[config.mk]
export PLATFORM = ihp-sg13g2
export DESIGN_NAME = fetch_queue_flat
export DESIGN_NICKNAME = d
export VERILOG_FILES = /design/src/rtl/fetch_queue_if.sv /design/src/rtl/fetch_queue.sv /design/src/flat_wrapper.sv
export SDC_FILE = /design/constraint.sdc
export NUM_CORES = 1
export LEC_CHECK = 0
export BUFFER_PORTS_ARGS = -buffer_cell sg13g2_buf_2
export CAP_MARGIN = 15
export CORE_UTILIZATION = 30
export DETAILED_ROUTE_END_ITERATION = 7
export HOLD_SLACK_MARGIN = 0.08
export PLACE_DENSITY = 0.5
export SLEW_MARGIN = 20
export SYNTH_ARGS = -nofsm -noshare
export SYNTH_HDL_FRONTEND = slang
export SYNTH_SLANG_ARGS = --single-unit
[constraint.sdc]
create_clock -name clk -period 1.2 [get_ports clk]
set_clock_uncertainty 0.1 [all_clocks]
set_input_delay 0 -clock clk [delete_from_list [all_inputs] [get_ports clk]]
set_output_delay 0 -clock clk [all_outputs]
set_load 0.01 [all_outputs]
[src/rtl/fetch_queue_if.sv]
// fetch_queue_if: fetch-side and decode-side signals of the fetch queue.
interface fetch_queue_if #(
    parameter int DEPTH = 4,
    parameter int WIDTH = 32
);
    logic [WIDTH-1:0]             pc_in;
    logic [WIDTH-1:0]             instruction_in;
    logic                         flush;
    logic                         freeze;
    logic                         id_ready;
    logic                         id_valid;
    logic [WIDTH-1:0]             pc_out;
    logic [WIDTH-1:0]             instruction_out;
    logic [$clog2(DEPTH+1)-1:0]   count;
    modport master (
        output pc_in, instruction_in, flush, id_ready,
        input  freeze, id_valid, pc_out, instruction_out, count
    );
    modport slave (
        input  pc_in, instruction_in, flush, id_ready,
        output freeze, id_valid, pc_out, instruction_out, count
    );
endinterface

[src/rtl/fetch_queue.sv]
// fetch_queue: circular FIFO of {pc, instruction} pairs between fetch and decode,
// with freeze back-pressure to fetch and flush of wrong-path entries.
module fetch_queue #(
    parameter int DEPTH = 4,
    parameter int WIDTH = 32
) (
    input logic        clk,
    input logic        rst,
    fetch_queue_if.slave bus
);
    localparam int AW = $clog2(DEPTH);
    localparam int CW = $clog2(DEPTH + 1);
    logic [AW-1:0]    wr_ptr_q, wr_ptr_d, rd_ptr_q, rd_ptr_d;
    logic [CW-1:0]    count_q, count_d;
    logic [WIDTH-1:0] pc_mem  [DEPTH];
    logic [WIDTH-1:0] ins_mem [DEPTH];
    logic             full, push, pop;
    always_comb begin
        full     = count_q == CW'(DEPTH);
        push     = ~full & ~bus.flush;
        pop      = (count_q != '0) & bus.id_ready & ~bus.flush;
        wr_ptr_d = push ? wr_ptr_q + AW'(1) : wr_ptr_q;
        // flush realigns the read side to the write side instead of zeroing pointers
        rd_ptr_d = bus.flush ? wr_ptr_q : pop ? rd_ptr_q + AW'(1) : rd_ptr_q;
        count_d  = bus.flush ? '0 : count_q + CW'(push) - CW'(pop);
    end
    always_ff @(posedge clk or posedge rst) begin
        if (rst) begin
            wr_ptr_q <= '0;
            rd_ptr_q <= '0;
            count_q  <= '0;
        end else begin
            wr_ptr_q <= wr_ptr_d;
            rd_ptr_q <= rd_ptr_d;
            count_q  <= count_d;
        end
    end
    always_ff @(posedge clk) begin
        if (push) begin
            pc_mem[wr_ptr_q]  <= bus.pc_in;
            ins_mem[wr_ptr_q] <= bus.instruction_in;
        end
    end
    always_comb begin
        bus.freeze          = full;
        bus.count           = count_q;
        bus.id_valid        = count_q != '0;
        bus.pc_out          = bus.id_valid ? pc_mem[rd_ptr_q] : '0;
        bus.instruction_out = bus.id_valid ? ins_mem[rd_ptr_q] : '0;
    end
endmodule

[src/flat_wrapper.sv]
// flat-port wrapper written by rule: the top's interface ports become plain ports
module fetch_queue_flat 
#(
    parameter int DEPTH = 4,
    parameter int WIDTH = 32
)
  (clk, rst, bus_pc_in, bus_instruction_in, bus_flush, bus_id_ready, bus_freeze, bus_id_valid, bus_pc_out, bus_instruction_out, bus_count);
  fetch_queue_if #(.DEPTH(DEPTH), .WIDTH(WIDTH)) bus_i ();
  input logic clk;
  input logic rst;
  input wire logic [$bits(bus_i.pc_in)-1:0] bus_pc_in;
  input wire logic [$bits(bus_i.instruction_in)-1:0] bus_instruction_in;
  input wire logic [$bits(bus_i.flush)-1:0] bus_flush;
  input wire logic [$bits(bus_i.id_ready)-1:0] bus_id_ready;
  output wire logic [$bits(bus_i.freeze)-1:0] bus_freeze;
  output wire logic [$bits(bus_i.id_valid)-1:0] bus_id_valid;
  output wire logic [$bits(bus_i.pc_out)-1:0] bus_pc_out;
  output wire logic [$bits(bus_i.instruction_out)-1:0] bus_instruction_out;
  output wire logic [$bits(bus_i.count)-1:0] bus_count;
  assign bus_i.pc_in = bus_pc_in;
  assign bus_i.instruction_in = bus_instruction_in;
  assign bus_i.flush = bus_flush;
  assign bus_i.id_ready = bus_id_ready;
  assign bus_freeze = bus_i.freeze;
  assign bus_id_valid = bus_i.id_valid;
  assign bus_pc_out = bus_i.pc_out;
  assign bus_instruction_out = bus_i.instruction_out;
  assign bus_count = bus_i.count;
  fetch_queue #(.DEPTH(DEPTH), .WIDTH(WIDTH)) u_core (.clk(clk), .rst(rst), .bus(bus_i));
endmodule
# Yosys cells after proc, flatten, opt, wreduce, memory -nomap -nowiden
# Memory sizes are Yosys's and may differ from the RTL's.
# Cells that the tools add are included.
[word_totals] regBits=7 ram_bits=256 in_bits=68 output_inout_bits=69 elab_cells=24 mem_count=2
[classes] add_sub_neg=4 eq_ne=1 mux=7 bitwise_logic=5 n_reduce_logical=2
[mem_list] name="u_core.ins_mem" words=4 width=32 rd=1 rd_clocked_by_memory_dff=0 wr=1 line="fetch_queue.sv:16" rtl="logic [WIDTH-1:0] ins_mem [DEPTH];"
[mem_list] name="u_core.pc_mem" words=4 width=32 rd=1 rd_clocked_by_memory_dff=0 wr=1 line="fetch_queue.sv:15" rtl="logic [WIDTH-1:0] pc_mem [DEPTH];"
[ops] op="32-bit 2-to-1 mux" n=2
[ops] op="2-bit by 1-bit adder with 2-bit output (second input constant)" n=2
[ops] op="2-bit 2-to-1 mux" n=2
[ops] op="3-bit by 1-bit adder with 3-bit output" n=1
[ops] op="1-bit AND" n=3
[ops] op="3-bit equality test (second input constant)" n=1
[ops] op="3-bit 2-to-1 mux" n=1
[ops] op="3-bit nonzero test" n=1
[ops] op="3-bit by 1-bit subtractor with 3-bit output" n=1
[ops] op="1-bit 2-to-1 mux" n=2
[ops] op="1-bit NOT" n=2
[ops] op="2-bit nonzero test" n=1

# Logic depth before layout (Yosys ltp)
# Gate-level depths: netlist (run 1).
[logic_depth] word_depth=6 depth_mapped=7 ltp_nobuf=4

# Worst setup path after synthesis (run 1)
# No wires, ideal clock.
[synth_path] kind="register -> register" from="reg u_core.count_q[1], in the netlist u_core.bus.count[1]" to="mem u_core.ins_mem[0][0]" setup_ps=122 arrival_time_ps=988 required_time_ps=978 slack_ps=-10 stages_incl_launch_ff=8 n_path_buf=3 period_less_slack_ps=1210 cell_sequence="dfrbpq_1 buf_16 nor2_2 and2_2 nor4_2 buf_8 buf_16 mux2_1"
[synth_between] elab_chain_cells=5
[synth_lines] element="from (decl)" line="fetch_queue.sv:14" rtl="logic [CW-1:0] count_q, count_d;"
[synth_lines] element="from (signal assigned)" line="fetch_queue.sv:35" rtl="count_q <= count_d;"
[synth_lines] element="3-bit equality test" line="fetch_queue.sv:19" rtl="full = count_q == CW'(DEPTH);"
[synth_lines] element="named net bus_freeze" line="flat_wrapper.sv:15" rtl="output wire logic [$bits(bus_i.freeze)-1:0] bus_freeze;"
[synth_lines] element="1-bit NOT" line="fetch_queue.sv:20" rtl="push = ~full & ~bus.flush;"
[synth_lines] element="1-bit AND" line="fetch_queue.sv:20"
[synth_lines] element="1-bit 2-to-1 mux" line="fetch_queue.sv:39" rtl="if (push) begin"
[synth_lines] element="1-bit 2-to-1 mux (not written as such)" line="fetch_queue.sv:41" rtl="ins_mem[wr_ptr_q] <= bus.instruction_in;"
[synth_lines] element="to (decl)" line="fetch_queue.sv:16"
# The timed path passes the listed nets, and every way through them passes these cells.

# Final worst setup path (run 1)
[layout_path] from="reg u_core.count_q[2], in the netlist u_core.bus.count[2]" to="out bus_instruction_out[4]"
[layout_between] elab_chain_cells=2
[layout_lines] element="3-bit nonzero test" line="fetch_queue.sv:47" rtl="bus.id_valid = count_q != '0;"
[layout_lines] element="32-bit 2-to-1 mux" line="fetch_queue.sv:49" rtl="bus.instruction_out = bus.id_valid ? ins_mem[rd_ptr_q] : '0;"
[layout_lines] element="to (decl)" line="flat_wrapper.sv:18" rtl="output wire logic [$bits(bus_i.instruction_out)-1:0] bus_instruction_out;"
# No other way between the ends.

==> qor.csv, run 1 <==
stage,metric,value,unit
timing,Final WS setup,-0.104,ns
clocking,Num Clock Sinks,263,
place,cell area after placement,25400,um2
clocking,CTS tree,done,
clocking,Root Buffer,buf_8,
layout,"commonest non-fill, non-tap cell in the layout",dfrbpq_1,
timing,relative slew slack,91.5,%
timing,endpoints failing setup,303,
yosys,sequential share of the synthesized area,57.2,%
layout,multi-input logic area,8060,um2
hold_path,hold depth,3,
critical_path,reg2reg start,u_core.bus.count[0],
yosys,Mapped Avg Cell Area,30.4,um2
clocking,latest clock arrival within the worst-skew pair,0.31,ns
yosys,synth unique cells,31,
yosys,Yosys Warn Count,1,
detailed_routing,routed wire length,41000,um
critical_path,reg-to-reg endpoint,u_core.pc_mem[3][7],
critical_path,Setup CP Type,register to primary output,
yosys,ys flop type,dfrbpq_1,
power,pwr/cell area,1290,nW/um2
global_routing,initial antenna violation count,0,
detailed_routing,vias post-DR,7045,
layout,ant diodes,0,
yosys,post-synth design cell area,22500,um2
flow_run,max-cap violations,0,
global_routing,GRT Total Usage,5.67,%
timing,endpoints failing hold,0,
detailed_routing,Via density,5.27,
floorplanning,Boundary Pins,137,
critical_path,FF-to-FF setup slack,-0.09,ns
critical_path,CP Capture Type,primary output,
clocking,Worst-path clk slew,0.03,ns
hold_path,Tightest Hold Check Type,input port to register,
timing,Final min period,1.30,ns
global_routing,first-pass GRT wire length,61400,um
hold_path,Hold Path End,u_core.pc_mem[1][15],
detailed_routing,WL per Instance,30.7,um
clocking,clock tree buffer depth,3,
timing,Final Max Slew Viols,0,
timing,WHS,0.170,ns
yosys,Yosys top cell area share,57.2,%
power,VDD IR max,0.0110,V
power,LEAKAGE,3010,nW
layout,Non-Filler Instances,1337,
critical_path,Reg2Reg Depth,8,
detailed_routing,drt pass-1 iters,4,
yosys,"flops & latches, synth",263,
critical_path,WP data required,1.10,ns
floorplanning,Horiz. Die Dim,309,um
timing,max frequency,767,MHz
timing,max-fanout violation count,0,
timing,final worst path period share,109,%
yosys,main area contributors after synthesis,"dfrbpq_1, mux2_1, mux4_1",
global_routing,GRT Residual Overflow,0,
global_routing,vias in the first global route,8175,
timing,measured slew at the worst slew-check pin,0.212,ns
critical_path,worst-path fanout max,5,
run_status,failing checks,negative setup slack,
yosys,dominant cell type by area after synthesis,dfrbpq_1,
layout,post-route cell area,30900,um2
layout,share of cells above drive strength 1,23.9,%
floorplanning,Core Box Area,74500,um2
place,IO Port Bufs,136,
clocking,Num CTS Buffers,42,
floorplanning,DIE AREA,95500,um2
yosys,post-synthesis cell count,742,
clocking,H-tree Lvls,3,
critical_path,CP startpoint kind,register,
detailed_routing,Iteration-0 DRC Markers,170,
timing,RSZ-0062 raised after global routing,true,
layout,register cell area after layout,12900,um2
detailed_routing,Routed Antenna Nets,0,
critical_path,CP arrival,1.20,ns
hold_path,hold path start,bus_pc_in[15],
global_routing,largest net degree at the start of global routing,9,
place,GP Congestion,0.481,
layout,Area growth syn-to-layout,37.0,%
floorplanning,tap cells,0,
place,post-DP HPWL,29200,um
place,Placed Instances,1166,
layout,most frequent cells in the layout,"dfrbpq_1, tiehi, mux2_1",
floorplanning,die height,309,um
layout,# fillers,4341,
detailed_routing,DRC,0,
floorplanning,Rows,72,
run_status,status,"complete, but fails checks",
floorplanning,Initial Util,30.3,%
layout,NumNets Final,1399,
-- critical path, stage by stage (launching register included) --
cell and delay, ns:
dfrbpq_2 0.19, buf_8 0.08, or3_2 0.19, buf_8 0.10
buf_16 0.08, buf_8 0.07, and2_2 0.10, buf_8 0.08
-- worst max-delay path by stage --
stage	from	end	slack, ns	cells after the start
floorplan	u_core.bus.count[0]	u_core.ins_mem[0][0]	0.03	7
CTS	u_core.bus.count[1]	bus_pc_out[16]	-0.16	7
global placement	u_core.bus.count[0]	u_core.ins_mem[2][29]	-0.17	6
finish	u_core.bus.count[2]	bus_instruction_out[4]	-0.10	7
global route	u_core.bus.count[2]	bus_pc_out[16]	-0.22	7
detailed placement	u_core.bus.count[0]	u_core.ins_mem[2][29]	-0.15	6
-- cells by family after synthesis --
logic type / after synthesis / synth area share (%)
muxes: 320 / 31.5
DFF: 263 / 57.2
and+or+nand+nor: 87 / 3.67
buffers and inverters: 60 / 7.11
AOI/OAI and AO/OA: 7 / 0.306
xor gates and xnor gates: 4 / 0.258
other: 1 / 0.0322
-- area by class of cell --
cell class                 count  area share, %
tie                          256           6.02
clock inverter                 1         0.0176
sequential                   263           41.8
timing repair buffer         347           19.5
clock buffer                  49           6.56
inverter                       3         0.0529
multi-input combinational    418           26.1
-- power by group --
group          internal, W  total [W]  switching [W]
logic              0.00857     0.0124        0.00386
clock network      0.00537    0.00809        0.00271
registers           0.0179     0.0193        0.00145
-- flip-flops by register name, summed over array words and instances, names as in the netlist --
name and cells:
u_core.wr_ptr_q 2, u_core.rd_ptr_q 2, u_core.pc_mem 128, u_core.ins_mem 128, u_core.bus.count 3
-- synth_stat cells (2+ instances only) --
cell type	number
o21ai_1	3
buf_2	10
xor2_1	2
xnor2_1	2
buf_8	5
nand2_1	4
buf_16	27
buf_1	9
inv_1	3
mux2_2	4
buf_4	6
mux4_1	64
a21oi_1	3
dfrbpq_1	263
nand3_1	2
nor4_2	2
and2_1	65
nor2_1	2
nor2b_1	3
mux2_1	252
-- metrics by stage --
step	total power [W]	utilization, %	setup slack, ns	setup TNS (ns)
3_5_place_dp	0.0299	34.1	-0.155	-9.15
6_report	0.0399	41.5	-0.104	-19.34
3_3_place_gp	0.0299	34.1	-0.168	-7.88
4_1_cts	0.0398	40.6	-0.161	-20.62
2_1_floorplan	0.0273	-	0.0255	0
5_1_grt	0.0417	41.5	-0.218	-43.24
-- layer usage --
| layer | GRT usage (%) | share of wire, % | wire length, um |
|---|---|---|---|
| Metal3 | 9.80 | 46 | 19000 |
| Metal2 | 13.1 | 54 | 22000 |
| Metal5 | 0 | 0 | 0 |
| Metal4 | 0.0890 | 0.12 | 50 |
-- repair_timing --
item / in CTS / in global routing
setup buffers: 41 / 19
hold endpoints to repair: 268 / 0
gates cloned: 0 / 0
gates resized for setup: 127 / 40
hold buffers: 67 / 0
pin swaps: 16 / 12
endpoints found under the setup margin: 223 / 319
(Power assumes the default switching activity.)
==> run 2, diff against run 1 <==
==> constraint.sdc (replaced) <==
create_clock -name clk -period 1.2 [get_ports clk]
set_clock_uncertainty 0.1 [all_clocks]
set_input_delay 0.18 -clock clk [delete_from_list [all_inputs] [get_ports clk]]
set_output_delay 0.18 -clock clk [all_outputs]
set_load 0.01 [all_outputs]
==> run 2 against run 1 <==
Compared with the run above:
- the flow still finishes with violations (negative setup slack)
- combinational power about the same
- fmax shrank 13%
- worst hold slack got worse by 0.053 ns
- die area stayed put
- register-to-register slack got worse by 0.12 ns
- sequential share of layout area down 0.56 points
- sequential power barely moved
- flip-flop and latch count stayed put
- cell count down 0.15%
- design area increased by 1.4%
- clock power about the same
- routed wire length decreased by 1.2%
- largest power group unchanged
==> qor.csv, run 2 (synthesized netlist as in run 1, its figures left out) <==
stage,metric,value,unit,change
run_status,status,"complete, but fails checks",,
run_status,failing checks,negative setup slack,,
layout,multi-input logic area,8050,um2,about the same
place,post-DP HPWL,29700,um,+1.8%
global_routing,GR Util Metal2,13.0,%,-0.071 points
timing,endpoints failing setup,322,,+6.3%
global_routing,vias in the first global route,8169,,-0.073%
layout,share of cells above drive strength 1,24.2,%,+0.34 points
layout,# fillers,4286,,-1.3%
timing,Final min period,1.50,ns,+0.193 ns
floorplanning,DIE AREA,95500,um2,unchanged
hold_path,Tightest Hold Check Type,input port to register,,
global_routing,busiest grt layer,Metal2,,
global_routing,GRT Residual Overflow,0,,unchanged
layout,most frequent cells in the layout,"dfrbpq_1, tiehi, mux2_1",,
clocking,Num Clock Sinks,263,,unchanged
detailed_routing,Routed Antenna Nets,0,,unchanged
detailed_routing,routed wire length,40500,um,-1.2%
flow_run,max-cap violations,0,,unchanged
layout,Area growth syn-to-layout,38.8,%,
critical_path,worst-path fanout max,7,,+2
timing,Setup TNS,-50.92,ns,-31.58 ns
critical_path,CP arrival,1.22,ns,+0.02 ns
detailed_routing,Via density,5.29,,+0.41%
power,VDD IR max,0.0181,V,+64%
power,pwr/cell area,1280,nW/um2,-0.56%
clocking,clock tree buffer depth,3,,unchanged
layout,Non-Filler Instances,1335,,-0.15%
timing,RSZ-0062 raised after global routing,true,,
power,total power,0.0402,W,+0.78%
clocking,Worst-path clk slew,0.03,ns,about the same
layout,NumNets Final,1397,,-0.14%
place,GP Congestion,0.484,,+0.67%
floorplanning,tap cells,0,,unchanged
clocking,Root Buffer,buf_8,,
clocking,latest clock arrival within the worst-skew pair,0.32,ns,about the same
floorplanning,Rows,72,,unchanged
timing,Final Max Slew Viols,0,,unchanged
place,Placed Instances,1177,,+0.94%
critical_path,CP startpoint kind,register,,
power,Pint,0.0322,W,+1.0%
global_routing,Metal4 usage,0,%,-0.089 points
timing,Final WS setup,-0.297,ns,-0.193 ns
floorplanning,Initial Util,30.3,%,unchanged
critical_path,WP data required,0.92,ns,-0.18 ns
detailed_routing,WL per Instance,30.3,um,-1.1%
layout,ant diodes,0,,unchanged
global_routing,largest net degree at the start of global routing,9,,unchanged
floorplanning,Horiz. Die Dim,309,um,unchanged
timing,endpoints failing hold,0,,unchanged
detailed_routing,vias post-DR,7063,,+0.26%
floorplanning,die height,309,um,unchanged
global_routing,Metal3 Use GR,9.64,%,-0.16 points
detailed_routing,DRC,0,,unchanged
place,IO Port Bufs,136,,unchanged
layout,register cell area after layout,12900,um2,unchanged
power,sequential share of power,48.2,%,-0.3 points
critical_path,Setup CP Type,register to primary output,,
timing,relative slew slack,91.8,%,+0.21 points
timing,measured slew at the worst slew-check pin,0.207,ns,-0.00523 ns
power,Sw Pwr,0.00801,W,-0.11%
detailed_routing,routed length on Metal4,45,um,-10%
detailed_routing,Iteration-0 DRC Markers,162,,-4.7%
global_routing,initial antenna violation count,0,,unchanged
layout,"commonest non-fill, non-tap cell in the layout",dfrbpq_1,,
floorplanning,Boundary Pins,137,,unchanged
floorplanning,Core Box Area,74500,um2,unchanged
global_routing,first-pass GRT wire length,60900,um,-0.75%
timing,max-fanout violation count,0,,unchanged
power,clock network power share,20.2,%,about the same
power,LEAKAGE,3010,nW,-0.23%
clocking,CTS tree,done,,
detailed_routing,Metal3 WL,19000,um,+0.10%
timing,final worst path period share,125,%,+16 points
clocking,Num CTS Buffers,42,,unchanged
critical_path,CP Capture Type,primary output,,
power,Combinational Power Share,31.7,%,+0.5 points
clocking,H-tree Lvls,3,,unchanged
timing,max frequency,668,MHz,-13%
global_routing,GRT Total Usage,5.59,%,-0.080 points
timing,WHS,0.117,ns,-0.0532 ns
detailed_routing,Metal2 WL,21400,um,-2.4%
detailed_routing,drt pass-1 iters,4,,unchanged
power,net switching share of the total power,19.9,%,-0.18 points
-- run 2: power groups by stage --
stage | Sequential (W) | Clock (W) | Combinational [W]
3_5_place_dp | 0.0195 | 0 | 0.0109
4_1_cts | 0.0194 | 0.00824 | 0.0125
5_1_grt | 0.0197 | 0.00855 | 0.0137
2_1_floorplan | 0.0189 | 0 | 0.00844
3_3_place_gp | 0.0195 | 0 | 0.0109
6_report | 0.0193 | 0.00810 | 0.0127
-- run 2: path summary, 6_finish.rpt --
| path | cells past startpoint | slack [ns] | start | to |
|---|---|---|---|---|
| min reg2reg | 1 | 0.21 | u_core.pc_mem[1][9] | u_core.pc_mem[1][9] |
| max in group asynchronous | 2 | 0.81 | rst | u_core.bus.count[1] |
| max | 6 | -0.30 | u_core.bus.count[0] | bus_pc_out[22] |
| max reg2reg | 11 | -0.21 | u_core.bus.count[1] | u_core.ins_mem[2][15] |
| min in group asynchronous | 2 | 0.17 | rst | u_core.bus.count[2] |
| min | 3 | 0.12 | bus_flush | u_core.bus.count[1] |
-- run 2: repair_timing --
item / CTS / global route
hold buffers: 65 / 0
gates cloned: 0 / 0
setup buffers: 28 / 20
endpoints found under the hold margin: 261 / 0
pin swaps: 9 / 6
resized for setup: 118 / 49
endpoints found under the setup margin: 218 / 323
-- run 2: final cells by class --
cell class / count / share of cell area [%]
clock buffer: 49 / 6.48
multi-input combinational: 418 / 25.7
clock inverter: 1 / 0.0174
tie: 256 / 5.94
sequential: 263 / 41.2
inverter: 3 / 0.0522
timing repair buffer: 345 / 20.6
-- run 2: critical path, stage by stage (launching register included) --
cell      delay, ns
dfrbpq_2       0.19
buf_8          0.07
or3_2          0.26
buf_1          0.11
buf_8          0.09
and2_1         0.09
buf_2          0.09
-- run 2: through the flow --
step	util (%)	area (um2)	setup WS, ns
after floorplan	-	24400	0.0255
after global placement	34.8	25900	-0.101
after CTS	41.1	30600	-0.333
after detailed placement	34.8	25900	-0.0809
after global routing	42.0	31300	-0.394
final	42.0	31300	-0.297
-- run 2: routing by layer --
layer,share of wire [%],vias up
Metal1,-,3936
Metal2,53,3112
Metal3,47,15
Metal4,0.11,0
Metal5,0,-
==> run 3, diff against run 2 <==
==> constraint.sdc (replaced) <==
create_clock -name clk -period 1.37 [get_ports clk]
set_clock_uncertainty 0.1 [all_clocks]
set_input_delay 0.2055 -clock clk [delete_from_list [all_inputs] [get_ports clk]]
set_output_delay 0.2055 -clock clk [all_outputs]
set_load 0.01 [all_outputs]
==> run 3 against run 2 <==
Compared with the run above:
- the run still ends with negative setup slack unresolved
- sequential power decreased by 12%
- combinational power decreased by 22%
- highest routed layer unchanged
- core utilization decreased by 2.5 points
- largest power group unchanged
==> qor.csv, run 3 (synthesized netlist as in run 1, its figures left out) <==
stage,metric,value,unit,change
run_status,status,"complete, but fails checks",,
run_status,failing checks,negative setup slack,,
critical_path,CP Capture Type,primary output,,
detailed_routing,Via density,5.35,,+1.1%
timing,max frequency,668,MHz,
place,cell area after placement,25200,um2,-2.5%
clocking,Num Clock Sinks,263,,unchanged
clocking,Root Buffer,buf_8,,
floorplanning,die height,309,um,unchanged
floorplanning,Initial Util,30.3,%,unchanged
floorplanning,DIE AREA,95500,um2,unchanged
power,total power,0.0339,W,-16%
floorplanning,Horiz. Die Dim,309,um,unchanged
critical_path,crit path from,u_core.rd_ptr_q[0],,
detailed_routing,Routed Antenna Nets,0,,unchanged
timing,Final WS setup,-0.127,ns,+0.170 ns
detailed_routing,drt pass-1 iters,4,,unchanged
global_routing,vias in the first global route,8128,,-0.50%
timing,measured slew at the worst slew-check pin,0.215,ns,+0.00813 ns
timing,final worst path period share,109,%,
floorplanning,Boundary Pins,137,,unchanged
floorplanning,Core Box Area,74500,um2,unchanged
critical_path,FF-to-FF setup slack,0.02,ns,+0.23 ns
global_routing,initial antenna violation count,0,,unchanged
global_routing,largest net degree at the start of global routing,9,,unchanged
place,GP Congestion,0.496,,+2.4%
place,IO Port Bufs,136,,unchanged
layout,"commonest non-fill, non-tap cell in the layout",dfrbpq_1,,
layout,Area growth syn-to-layout,30.4,%,
clocking,clock tree buffer depth,3,,unchanged
critical_path,Setup CP Type,register to primary output,,
global_routing,GRT Residual Overflow,0,,unchanged
global_routing,GRT Total Usage,5.56,%,-0.025 points
place,post-DP HPWL,29400,um,-1.1%
global_routing,first-pass GRT wire length,60500,um,-0.76%
layout,share of cells above drive strength 1,21.9,%,-2.3 points
detailed_routing,routed wire length,40300,um,-0.56%
timing,relative slew slack,91.4,%,-0.32 points
critical_path,WP data required,1.06,ns,+0.14 ns
detailed_routing,Iteration-0 DRC Markers,178,,+9.9%
timing,WHS,0.175,ns,+0.0588 ns
critical_path,worst-path fanout max,7,,unchanged
timing,endpoints failing setup,65,,-80%
timing,Final Max Slew Viols,0,,unchanged
detailed_routing,vias post-DR,6956,,-1.5%
clocking,CTS tree,done,,
detailed_routing,WL per Instance,31.0,um,+2.1%
detailed_routing,DRC,0,,unchanged
clocking,Worst-path clk slew,0.03,ns,about the same
layout,ant diodes,0,,unchanged
floorplanning,tap cells,0,,unchanged
hold_path,Tightest Hold Check Type,input port to asynchronous set/reset pin,,
critical_path,CP startpoint kind,register,,
power,LEAKAGE,3070,nW,+2.2%
layout,post-route cell area,29400,um2,-6.1%
clocking,latest clock arrival within the worst-skew pair,0.32,ns,about the same
floorplanning,Rows,72,,unchanged
place,Place WS,0.0255,ns,+0.106 ns
critical_path,CP arrival,1.19,ns,-0.03 ns
timing,Final min period,1.50,ns,
flow_run,max-cap violations,0,,unchanged
clocking,H-tree Lvls,3,,unchanged
timing,max-fanout violation count,0,,unchanged
power,VDD IR max,0.0219,V,+21%
clocking,Num CTS Buffers,42,,unchanged
timing,Setup TNS,-6.95,ns,+43.97 ns
critical_path,reg2reg start,u_core.bus.count[0],,
timing,RSZ-0062 raised after global routing,true,,
layout,most frequent cells in the layout,"dfrbpq_1, tiehi, mux2_1",,
power,pwr/cell area,1150,nW/um2,-10%
layout,NumNets Final,1362,,-2.5%
timing,endpoints failing hold,0,,unchanged
==> run 3: cell count changes in the layout (fill, tap and decap cells not counted) <==
cell           previous run  this run
buf_1                    26        23
buf_8                    54        47
dlygate4sd3_1            65        66
buf_4                     3        11
buf_16                  101        59
and2_2                    6         1
buf_2                   145       153
and2_1                   60        65
==> run 3: per-stage QoR <==
step,instances,util [%]
3_5_place_dp,1165,33.9
3_3_place_gp,1165,33.9
4_1_cts,1287,38.8
6_report,1300,39.5
2_1_floorplan,997,-
5_1_grt,1300,39.5
==> run 3: metal layers <==
layer | up-vias | global-route usage (%) | routed length (um) | share of wire, %
Metal2 | 3081 | 13.2 | 21700 | 54
Metal5 | - | 0 | 0 | 0
Metal1 | 3859 | - | - | -
Metal4 | 0 | 0 | 96 | 0.24
Metal3 | 16 | 9.38 | 18400 | 46
==> run 3: critical path: stages, from the launching register on <==
cell	delay (ns)
dfrbpq_2	0.23
buf_16	0.11
buf_1	0.09
mux4_1	0.27
and2_1	0.10
buf_2	0.08
==> run 3: where the power goes <==
group          internal [W]  switching (W)
clock network       0.00471        0.00239
logic               0.00657        0.00328
registers            0.0157        0.00126
==> run 3: path summary, 6_finish.rpt <==
path | to | depth (start not counted)
max | bus_instruction_out[5] | 5
min reg2reg | u_core.pc_mem[3][4] | 1
min in group clk | u_core.pc_mem[3][4] | 1
max in group asynchronous | u_core.rd_ptr_q[0] | 2
min | u_core.wr_ptr_q[0] | 2
max reg2reg | u_core.ins_mem[0][20] | 8
==> run 3: area by class of cell <==
| class | instances | area [um2] |
|---|---|---|
| inverters | 3 | 16.3 |
| clock buffers | 49 | 2030 |
| repair buffers | 310 | 4550 |
| clock inverters | 1 | 5.44 |
| fillers | 4380 | 45100 |
| flip-flops and latches | 263 | 12900 |
| tie cells | 256 | 1860 |
| multi-input cells | 418 | 8050 |
==> run 3: what timing repair did <==
item,4_1_cts,5_1_grt
hold buffers,66,0
pin swaps,1,15
setup endpoints to repair,65,231
setup buffers,6,13
resized for setup,50,46
hold endpoints to repair,263,0
